`config.mk`:
```
export PLATFORM = asap7
export DESIGN_NAME = program_loader
export DESIGN_NICKNAME = d
export VERILOG_FILES = /design/src/rtl/program_loader.sv
export SDC_FILE = /design/constraint.sdc
export NUM_CORES = 1
export LEC_CHECK = 0
export BUFFER_PORTS_ARGS = -buffer_cell BUFx2_ASAP7_75t_R
export CAP_MARGIN = 20
export CORE_UTILIZATION = 35
export CORNER = TC
export CTS_BUF_LIST = BUFx8_ASAP7_75t_R BUFx16f_ASAP7_75t_R
export CTS_CLUSTER_DIAMETER = 40
export DETAILED_ROUTE_END_ITERATION = 6
export PLACE_DENSITY_LB_ADDON = 0.1
export SLEW_MARGIN = 20
export SYNTH_ARGS = -nofsm -noshare
export SYNTH_HDL_FRONTEND = slang
export SYNTH_SLANG_ARGS = --single-unit
export TNS_END_PERCENT = 1
```
`constraint.sdc`:
```
# times in ps, capacitances in fF
create_clock -name clock -period 490 [get_ports clock]
set_input_delay 49 -clock clock [delete_from_list [all_inputs] [get_ports clock]]
set_output_delay 49 -clock clock [all_outputs]
set_load 5 [all_outputs]
```
`src/rtl/program_loader.sv`:
```
// rtl/program_loader.sv - boot-time byte-stream loader that fills instruction memory and runs the CPU
// Packs bytes little-endian into words, writes them from address 0 while the
// CPU is held in reset, then releases the CPU for RUN_CYCLES enabled cycles
// and freezes it with done raised. Overflowing MEM_WORDS parks in ERROR.
module program_loader #(
    parameter int WORD_BYTES = 4,
    parameter int MEM_WORDS  = 256,
    parameter int ADDR_WIDTH = 32,
    parameter int RUN_CYCLES = 100,
    parameter int CYC_WIDTH  = 32
) (
    input  logic                             clock,
    input  logic                             reset,
    input  logic                             s_valid,
    input  logic [7:0]                       s_data,
    input  logic                             s_last,
    output logic                             s_ready,
    output logic                             mem_we,
    output logic [ADDR_WIDTH-1:0]            mem_addr,
    output logic [8*WORD_BYTES-1:0]          mem_wdata,
    output logic                             cpu_reset,
    output logic                             cpu_clk_en,
    output logic [$clog2(MEM_WORDS+1)-1:0]   words_loaded,
    output logic [CYC_WIDTH-1:0]             cycles_run,
    output logic                             done,
    output logic                             error
);

    localparam int DW    = 8 * WORD_BYTES;
    localparam int IDX_W = (WORD_BYTES > 1) ? $clog2(WORD_BYTES) : 1;
    localparam int WL_W  = $clog2(MEM_WORDS + 1);

    localparam logic [2:0] ST_LOAD  = 3'd0;
    localparam logic [2:0] ST_FLUSH = 3'd1;
    localparam logic [2:0] ST_RUN   = 3'd2;
    localparam logic [2:0] ST_DONE  = 3'd3;
    localparam logic [2:0] ST_ERROR = 3'd4;

    logic [2:0]            r_state;
    logic [IDX_W-1:0]      r_byte_idx;
    logic [DW-1:0]         r_word;
    logic                  r_mem_we;
    logic [ADDR_WIDTH-1:0] r_mem_addr;
    logic [DW-1:0]         r_mem_wdata;
    logic [WL_W-1:0]       r_words;
    logic [CYC_WIDTH-1:0]  r_cycles;

    logic                  w_accept;
    logic                  w_word_last;
    logic                  w_overflow;
    logic [DW-1:0]         w_packed;
    logic [CYC_WIDTH-1:0]  w_cyc_next;
    logic                  w_run_end;

    // Byte acceptance, packing and overflow/run-end detection.
    always_comb begin
        w_accept    = s_valid && (r_state == ST_LOAD);
        w_word_last = (r_byte_idx == IDX_W'(WORD_BYTES - 1));
        // A new word is only started when memory still has room for it.
        w_overflow  = w_accept && (r_words == WL_W'(MEM_WORDS)) && (r_byte_idx == '0);
        w_packed    = r_word | (DW'(s_data) << {r_byte_idx, 3'b000});
        w_cyc_next  = (r_cycles == '1) ? r_cycles : r_cycles + CYC_WIDTH'(1);
        w_run_end   = (w_cyc_next == CYC_WIDTH'(RUN_CYCLES));
    end

    // Load/run state machine with the memory write port and counters.
    always_ff @(posedge clock) begin
        if (reset) begin
            r_state     <= ST_LOAD;
            r_byte_idx  <= '0;
            r_word      <= '0;
            r_mem_we    <= 1'b0;
            r_mem_addr  <= '0;
            r_mem_wdata <= '0;
            r_words     <= '0;
            r_cycles    <= '0;
        end else begin
            r_mem_we <= 1'b0;
            case (r_state)
                ST_LOAD: begin
                    if (w_overflow) begin
                        r_state <= ST_ERROR;
                    end else if (w_accept) begin
                        if (w_word_last || s_last) begin
                            // Upper bytes of r_word are still zero, so a short final word is padded.
                            r_mem_we    <= 1'b1;
                            r_mem_addr  <= ADDR_WIDTH'(r_words) * ADDR_WIDTH'(WORD_BYTES);
                            r_mem_wdata <= w_packed;
                            r_words     <= r_words + WL_W'(1);
                            r_word      <= '0;
                            r_byte_idx  <= '0;
                        end else begin
                            r_word      <= w_packed;
                            r_byte_idx  <= r_byte_idx + IDX_W'(1);
                        end
                        if (s_last) begin
                            r_state <= ST_FLUSH;
                        end
                    end
                end
                ST_FLUSH: begin
                    r_state <= (RUN_CYCLES == 0) ? ST_DONE : ST_RUN;
                end
                ST_RUN: begin
                    r_cycles <= w_cyc_next;
                    if (w_run_end) begin
                        r_state <= ST_DONE;
                    end
                end
                ST_DONE:  r_state <= ST_DONE;
                ST_ERROR: r_state <= ST_ERROR;
                default:  r_state <= ST_ERROR;
            endcase
        end
    end

    assign s_ready      = (r_state == ST_LOAD);
    assign mem_we       = r_mem_we;
    assign mem_addr     = r_mem_addr;
    assign mem_wdata    = r_mem_wdata;
    assign cpu_reset    = !((r_state == ST_RUN) || (r_state == ST_DONE));
    assign cpu_clk_en   = (r_state == ST_RUN);
    assign words_loaded = r_words;
    assign cycles_run   = r_cycles;
    assign done         = (r_state == ST_DONE);
    assign error        = (r_state == ST_ERROR);

endmodule

```
==> flow_metrics.env, run 1 <==
export IMPL_status="finished clean"
export IMPL_cts_buffers=17
export IMPL_die_width_um=17.7
export IMPL_design_area_um2=101
export IMPL_path_common_cell="OR4x2"
export IMPL_vias=6086
export IMPL_tns_ps=0
export IMPL_fin_crit_sh=0.858
export IMPL_gp_congestion=0.520
export IMPL_leakage_nw=101
export IMPL_initial_core_util=0.359
export IMPL_syn_area_per_cell_um2=0.120
export IMPL_ys_warn_count=1
export IMPL_slowest_delay_ps=77
export IMPL_cts_tree="built"
export IMPL_worstPathCellList="OR4x2 -> OR4x2 -> OR4x2 -> XNOR2x2 -> AND5x1 -> AND5x1 -> AO21x2"
export IMPL_multiInputGateArea_um2=40.6
export IMPL_wire_per_inst_um=1.98
export IMPL_drcViolationCount=0
export IMPL_final_hold_viol_count=0
export IMPL_path_buf_inv=0
export IMPL_cts_max_path_buffers=2
export IMPL_ant_nets=0
export IMPL_dp_hpwl_um=1350
export IMPL_n_fill_cell=1238
export IMPL_worstPathArrival_ps=482
export IMPL_drive_gt1_frac=0.385
export IMPL_endpoint_kind="flip-flop"
export IMPL_grt_pass1_vias=5839
export IMPL_max_freq_mhz=2380
export IMPL_core_area_um2=241
export IMPL_cp_slowest_cell="OR4x2"
export IMPL_critPathRequiredTime_ps=551
export IMPL_grt_setup_unrepaired="no"
export IMPL_grt_max_degree=38
export IMPL_utilization=0.421
export IMPL_synth_top_area_frac=0.404
export IMPL_placed_area_um2=94.0
export IMPL_die_area_um2=314
export IMPL_num_rows=57
export IMPL_worst_ir_drop_vdd_v=0.00330
export IMPL_dr_pass1_iters=4
export IMPL_synthArstFlopShare=0
export IMPL_synth_largest_area_cell="DFFHQNx1"
export IMPL_seq_area_um2=35.0
export IMPL_diodes=0
export IMPL_netlist_instances=722
export IMPL_root_buffer="BUFx8"
export IMPL_holdBufCountCts=0
export IMPL_fp_dieH_um=17.7
export IMPL_yosysMostFrequentCell="INVx1"
export IMPL_drt_iter0_markers=130
export IMPL_grt_usage=0.0719
export IMPL_nNetsFinal=820
export IMPL_cts_max_level=4
export IMPL_max_cap_viol_count=0
export IMPL_powerDensity_nw_per_um2=8590
export IMPL_yosysSeqAreaShare=0.404
export IMPL_wirelength_um=1850
export IMPL_syn2layout_area_growth_pct=17.1
export IMPL_yosysUniqueCellTypes=35
export IMPL_hold_class="in -> reg"
export IMPL_period_minus_slack_ps=420
export IMPL_slew_violations=0
export IMPL_ctsResizeCount=0
export IMPL_worst_slew_pin_slew_ps=136
export IMPL_finClkSkew_ps=6.20
export IMPL_cp_top_family="simple AND/OR/NAND/NOR gates"
export IMPL_grt_pass1_wl_um=2950
export IMPL_synth_seq_cells=120
export IMPL_finalSetupViolCount=0
export IMPL_relSlewSlack=0.574
export IMPL_yosys_top_cells_count="137 x INVx1, 120 x DFFHQNx1, 78 x AO21x1, 55 x BUFx2, 51 x OA211x2"
export IMPL_clk_pin_slew_ps=13
export IMPL_ios=123
export IMPL_cp_start_kind="flip-flop"
export IMPL_crit_type="reg -> reg"
export IMPL_r2r_slack_ps=70
export IMPL_grt_overflow=0
export IMPL_vias_per_cell=6.51
export IMPL_synth_area_leaders="DFFHQNx1 40%, AO21x1 7.9%, INVx1 6.9%"
export IMPL_cp_max_fo=15
export IMPL_clock_sinks=120
export IMPL_clkLatencyLatePin_ps=77
export IMPL_post_cts_setup_buffers=0
export IMPL_netlist_area_um2=86.6
export IMPL_io_buffers=99
export IMPL_power_total_mw=0.871
export IMPL_synth_flop_cell="DFFHQNx1"
==> sequential cells by signal, summed over array words and instances, names as in the netlist <==
register      flops
cycles_run       32
mem_wdata        32
r_word           32
mem_addr          9
words_loaded      9
r_state           3
r_byte_idx        2
mem_we            1
==> cell usage in the layout (no fill, tap or decap), types with 14 or more instances in the layout <==
cell | Yosys | layout
BUFx16f | 0 | 19
AO21x1 | 78 | 78
DFFHQNx1 | 120 | 120
OA211x2 | 51 | 51
NOR2x1 | 16 | 16
OR2x2 | 41 | 41
OR4x1 | 14 | 14
TIELOx1 | 1 | 23
AND2x2 | 45 | 45
INVx1 | 137 | 136
BUFx2 | 55 | 99
XNOR2x2 | 15 | 15
OR3x1 | 25 | 25
AND3x1 | 15 | 15
NAND2x1 | 26 | 26
==> worst reg2reg max path, stage delays in order (launching register included) <==
cell	delay, ps
DFFHQNx1	75
OR4x2	58
OR4x2	78
OR4x2	63
XNOR2x2	33
AND5x1	35
AND5x1	42
AO21x2	21
==> final timing paths <==
check,start,to,depth (start not counted)
worst min-delay path,s_last,r_byte_idx[0],4
worst min register to register,cycles_run[10],cycles_run[10],1
worst max register to register,cycles_run[8],r_state[0],7
worst max-delay path,cycles_run[8],r_state[0],7
==> metal layers <==
metal | track usage | vias to the layer above | routed length (µm)
M7 | 0 | - | 0
M4 | 0.0214 | 84 | 123
M5 | 0.0263 | 0 | 78
M3 | 0.137 | 306 | 844
M2 | 0.167 | 3203 | 807
M6 | 0 | 0 | 0
M1 | - | 2493 | -
==> cell families after synthesis <==
logic type | synth area share
AOI/OAI and AO/OA | 0.214
xor gates and xnor gates | 0.0318
buffers and inverters | 0.127
DFF | 0.404
other | 0.000505
and+or+nand+nor | 0.223
==> final cells by class <==
class,count,share of cell area
tie cells,23,0.00992
clock inverters,12,0.0118
multi-input cells,398,0.400
inverters,143,0.0627
repair buffers,105,0.0763
clock buffers,20,0.0618
flip-flops and latches,120,0.345
well taps,114,0.0328
==> stage by stage <==
step           setup WS [ps]  hold slack, ps  cells
6_report                69.6            22.2    935
5_1_grt                 60.9            19.0    935
4_1_cts                 72.8            18.9    935
3_5_place_dp            75.0            66.2    903
3_3_place_gp            79.6            66.0    903
2_1_floorplan            119            62.9    744
==> power breakdown <==
group	total [mW]	switching [mW]	leakage [nW]	internal (mW)
logic	0.115	0.0702	63.6	0.0450
clock network	0.433	0.152	11.1	0.282
registers	0.323	0.00879	26.6	0.314
total	0.871	0.231	101	0.640
(Power assumes the default switching activity.)
==> run 2, diff against run 1 <==
- BUFFER_PORTS_ARGS: -buffer_cell BUFx2_ASAP7_75t_R -> -buffer_cell BUFx4_ASAP7_75t_R
- CORE_MARGIN: unset -> 1
==> run 2 against run 1 <==
Net effect: wire length up 1.1%; clock power fell by 4%; critical path depth shrank 2; register-to-register slack barely moved; largest power group unchanged; non-clock buffer count decreased by 1; combinational power up 7%; clock skew increased by 0.65 ps; worst hold slack lost 2.7 ps; clock-buffer cell count shrank 1; critical endpoint is now cpu_clk_en; sequential share of layout area shrank 0.76 points; first-iteration DRC count up 35%.
==> flow_metrics.env, run 2 (same netlist as run 1, synthesis figures left out) <==
export IMPL_wl_m3_um=862
export IMPL_grt_pass1_wl_um=3000
export IMPL_worstPathArrival_ps=391
export IMPL_holdBufCountCts=0
export IMPL_leakage_nw=109
export IMPL_clk_pin_slew_ps=13
export IMPL_worst_slew_pin_slew_ps=140
export IMPL_gp_congestion=0.524
export IMPL_m2Wirelength_um=804
export IMPL_place_ws_ps=76.2
export IMPL_n_fill_cell=1280
export IMPL_cp_max_fo=25
export IMPL_grt_max_degree=38
export IMPL_initial_core_util=0.359
export IMPL_root_buffer="BUFx8"
export IMPL_grt_overflow=0
export IMPL_diodes=0
export IMPL_switchingPower_mw=0.232
export IMPL_seq_area_um2=35.0
export IMPL_cp_slowest_cell="INVx1"
export IMPL_die_width_um=17.7
export IMPL_nNetsFinal=819
export IMPL_grt_pass1_vias=5897
export IMPL_cp_start_kind="flip-flop"
export IMPL_path_common_cell="INVx1"
export IMPL_worst_ir_drop_vdd_v=0.00319
export IMPL_fp_dieH_um=17.7
export IMPL_syn2layout_area_growth_pct=19.7
export IMPL_final_common_cell="INVx1"
export IMPL_cts_buffers=17
export IMPL_hold_ws_ps=19.5
export IMPL_finClkSkew_ps=6.85
export IMPL_grt_setup_unrepaired="no"
export IMPL_die_area_um2=314
export IMPL_tns_ps=0
export IMPL_ctsResizeCount=0
export IMPL_dr_pass1_iters=3
export IMPL_vias=6191
export IMPL_finalSetupViolCount=0
export IMPL_slowest_delay_ps=80
export IMPL_hold_class="in -> reg"
export IMPL_dp_hpwl_um=1360
export IMPL_wire_per_inst_um=2.01
export IMPL_p_clk_frac=0.482
export IMPL_pwr_share_comb=0.143
export IMPL_slew_violations=0
export IMPL_drive_gt1_frac=0.384
export IMPL_p_seq_frac=0.375
export IMPL_cts_max_level=4
export IMPL_ios=123
export IMPL_final_hold_viol_count=0
export IMPL_worstPathCellList="INVx1 -> OR3x1 -> BUFx3 -> INVx1 -> BUFx4"
export IMPL_period_minus_slack_ps=440
export IMPL_clkLatencyLatePin_ps=78
export IMPL_p_int_mw=0.630
export IMPL_power_total_mw=0.862
export IMPL_core_area_um2=241
export IMPL_switching_share=0.269
export IMPL_wirelength_um=1880
export IMPL_drt_iter0_markers=175
export IMPL_max_cap_viol_count=0
export IMPL_wl_m4_um=138
export IMPL_relSlewSlack=0.562
export IMPL_max_freq_mhz=2270
export IMPL_critPathRequiredTime_ps=441
export IMPL_post_cts_setup_buffers=0
export IMPL_status="finished clean"
export IMPL_ant_nets=0
export IMPL_clock_sinks=120
export IMPL_powerDensity_nw_per_um2=8310
export IMPL_worst_slack_ps=50.3
export IMPL_vias_per_cell=6.63
export IMPL_cts_tree="built"
export IMPL_io_buffers=99
export IMPL_drcViolationCount=0
export IMPL_fin_crit_sh=0.897
export IMPL_num_rows=57
export IMPL_endpoint_kind="primary output"
export IMPL_final_cell_mix="136 x INVx1, 120 x DFFHQNx1, 99 x BUFx4"
export IMPL_crit_type="reg -> out"
export IMPL_grt_usage=0.0726
export IMPL_cts_max_path_buffers=2
export IMPL_multiInputGateArea_um2=40.6
[run 2: cell types whose count changed in the layout (fill, tap and decap cells not counted), sizes merged]
| cell | delta |
|---|---|
| BUF | -2 |
| CKINVDC | -1 |
| INV | +2 |
[run 2: metrics by stage]
stage                     cells  cell area [µm²]  utilization
after detailed placement    902             96.8        0.402
after global routing        934              104        0.430
final                       934              104        0.430
after floorplan             744             87.6            -
after global placement      902             96.8        0.402
after CTS                   934              104        0.430
[run 2: worst max-delay path, delay by kind of cell, from the launching register on]
kind          cells  cell delay (ps)
buf+inv           4              205
flops             1               71
simple gates      1               33
[run 2: cell type report]
type | count | area share
Sequential cell | 120 | 0.337
Timing Repair Buffer | 104 | 0.102
Tap cell | 114 | 0.0320
Clock inverter | 13 | 0.0110
Clock buffer | 19 | 0.0559
Multi-Input combinational cell | 398 | 0.391
Inverter | 143 | 0.0613
Tie cell | 23 | 0.00970
[run 2: metal layers]
layer | vias up | part of all wire | GRT usage
M1 | 2492 | - | -
M2 | 3288 | 0.43 | 0.167
M3 | 322 | 0.46 | 0.139
M4 | 89 | 0.074 | 0.0234
M5 | 0 | 0.037 | 0.0245
M6 | 0 | 0 | 0
M7 | - | 0 | 0
[run 2: final timing paths]
kind / endpoint / depth (start not counted) / start / slack, ps
hold / removal: cycles_run[8] / 2 / reset / 19
hold reg to reg: cycles_run[10] / 1 / cycles_run[10] / 67
setup / recovery: cpu_clk_en / 5 / r_state[2] / 50
setup reg to reg: r_state[0] / 7 / cycles_run[13] / 68
[run 2: power groups by stage]
stage                     clock network [mW]  logic, mW  registers, mW
after floorplan                            0     0.0981          0.328
after global placement                     0      0.124          0.330
after detailed placement                   0      0.124          0.330
after CTS                              0.420      0.125          0.323
after global routing                   0.431      0.130          0.323
final                                  0.416      0.123          0.323
==> run 3, diff against run 2 <==
- CELL_PAD_IN_SITES_DETAIL_PLACEMENT: unset -> 1
- CELL_PAD_IN_SITES_GLOBAL_PLACEMENT: unset -> 1
- PLACE_DENSITY: unset -> 0.77
- PLACE_DENSITY_LB_ADDON: 0.1 -> unset
==> run 3 against run 2 <==
Net effect: core utilization rose by 0.18 points; largest cell class unchanged; wire length rose by 3.7%; design area rose by 0.41%; clock power rose by 3%; die area did not move; combinational power barely moved.
==> flow_metrics.env, run 3 (same netlist as run 1, synthesis figures left out) <==
export IMPL_ant_nets=0
export IMPL_n_fill_cell=1572
export IMPL_worstReg2RegEnd="r_state[0]"
export IMPL_num_rows=57
export IMPL_dp_hpwl_um=1370
export IMPL_io_buffers=99
export IMPL_clk_pin_slew_ps=12
export IMPL_grt_usage=0.0756
export IMPL_grt_setup_unrepaired="no"
export IMPL_ctsResizeCount=0
export IMPL_grt_pass1_vias=6137
export IMPL_cp_max_fo=15
export IMPL_root_buffer="BUFx8"
export IMPL_endpoint="r_state[0]"
export IMPL_cts_max_path_buffers=2
export IMPL_max_cap_viol_count=0
export IMPL_crit_type="reg -> reg"
export IMPL_pwr_share_comb=0.142
export IMPL_vias_per_cell=6.74
export IMPL_dr_pass1_iters=4
export IMPL_reg2reg_depth=7
export IMPL_drt_iter0_markers=125
export IMPL_cts_buffers=17
export IMPL_die_area_um2=314
export IMPL_clkLatencyLatePin_ps=78
export IMPL_switchingPower_mw=0.233
export IMPL_design_area_um2=104
export IMPL_worst_slew_pin_slew_ps=136
export IMPL_fin_crit_sh=0.858
export IMPL_vias=6298
export IMPL_grt_overflow=0
export IMPL_utilization=0.432
export IMPL_grt_max_degree=61
export IMPL_cts_max_level=4
export IMPL_numPlacedInstances=902
export IMPL_die_width_um=17.7
export IMPL_final_cell_mix="138 x INVx1, 120 x DFFHQNx1, 99 x BUFx4"
export IMPL_nNetsFinal=819
export IMPL_cts_tree="built"
export IMPL_grt_pass1_wl_um=3070
export IMPL_endpoint_kind="flip-flop"
export IMPL_drive_gt1_frac=0.382
export IMPL_post_cts_setup_buffers=0
export IMPL_powerDensity_nw_per_um2=8410
export IMPL_syn2layout_area_growth_pct=20.2
export IMPL_max_freq_mhz=2380
export IMPL_holdBufCountCts=0
export IMPL_stdcell_count=934
export IMPL_finClkSkew_ps=5.38
export IMPL_clock_sinks=120
export IMPL_r2r_slack_ps=70
export IMPL_drcViolationCount=0
export IMPL_switching_share=0.266
export IMPL_core_area_um2=241
export IMPL_cp_start_kind="flip-flop"
export IMPL_placed_area_um2=96.8
export IMPL_leakage_nw=109
export IMPL_worst_ir_drop_vdd_v=0.00409
export IMPL_wire_per_inst_um=2.08
export IMPL_wirelength_um=1950
export IMPL_critPathLaunch="cycles_run[13]"
export IMPL_status="finished clean"
export IMPL_power_total_mw=0.876
export IMPL_r2r_start="cycles_run[13]"
export IMPL_fp_dieH_um=17.7
export IMPL_p_clk_frac=0.490
export IMPL_diodes=0
export IMPL_p_seq_frac=0.368
export IMPL_finalSetupViolCount=0
export IMPL_gp_congestion=0.524
export IMPL_period_minus_slack_ps=420
export IMPL_initial_core_util=0.359
export IMPL_final_hold_viol_count=0
export IMPL_tns_ps=0
export IMPL_relSlewSlack=0.575
export IMPL_final_common_cell="INVx1"
export IMPL_slew_violations=0
export IMPL_hold_class="in -> reg"
export IMPL_worstPathArrival_ps=483
export IMPL_p_int_mw=0.643
export IMPL_ios=123
export IMPL_critPathRequiredTime_ps=552
export IMPL_min_delay_path_depth=2
==> run 3: cell count changes in the layout (fill, tap and decap cells not counted) <==
cell and change:
INVx5 -5, CKINVDCx5p33 +1, INVx6 +3, INVx3 -2, BUFx16f +1, INVx1 +2
==> run 3: power by group through the flow <==
stage	combinational (mW)	clock, mW	sequential [mW]
floorplan	0.0981	0	0.328
global placement	0.125	0	0.330
detailed placement	0.125	0	0.330
CTS	0.126	0.434	0.323
global route	0.130	0.444	0.323
finish	0.124	0.429	0.323
==> run 3: final cells by class <==
class,count,area [µm²],area share
clock buffer,20,6.12,0.0588
sequential,120,35.0,0.336
clock inverter,12,1.25,0.0120
tap,114,3.32,0.0319
multi-input combinational,398,40.6,0.390
timing repair buffer,104,10.5,0.101
inverter,143,6.34,0.0609
tie,23,1.01,0.00966
==> run 3: critical path: stages, from the launching register on <==
cell      delay (ps)
DFFHQNx1          75
OR5x1             58
OR4x2             78
OR4x2             59
XNOR2x2           33
AND5x1            36
AND5x1            42
AO21x2            21
==> run 3: how the worst min path moves through the flow <==
stage | start | to | slack (ps)
finish | reset | words_loaded[0] | 18
CTS | reset | words_loaded[0] | 18
floorplan | cycles_run[10] | cycles_run[10] | 63
global route | reset | words_loaded[0] | 17
detailed placement | cycles_run[10] | cycles_run[10] | 67
global placement | cycles_run[10] | cycles_run[10] | 66
==> run 3: metal layers <==
layer / vias to the layer above / routed length [µm] / track usage
M6: 0 / 0 / 0
M7: - / 0 / 0
M4: 82 / 131 / 0.0242
M1: 2491 / - / -
M2: 3425 / 843 / 0.176
M5: 0 / 69 / 0.0256
M3: 300 / 900 / 0.144
==> run 3: per-stage QoR <==
step | setup WS [ps] | hold slack [ps]
2_1_floorplan | 119 | 62.9
3_3_place_gp | 78.9 | 66.0
3_5_place_dp | 75.7 | 67.2
4_1_cts | 74.0 | 17.5
5_1_grt | 62.0 | 17.0
6_report | 69.8 | 17.7
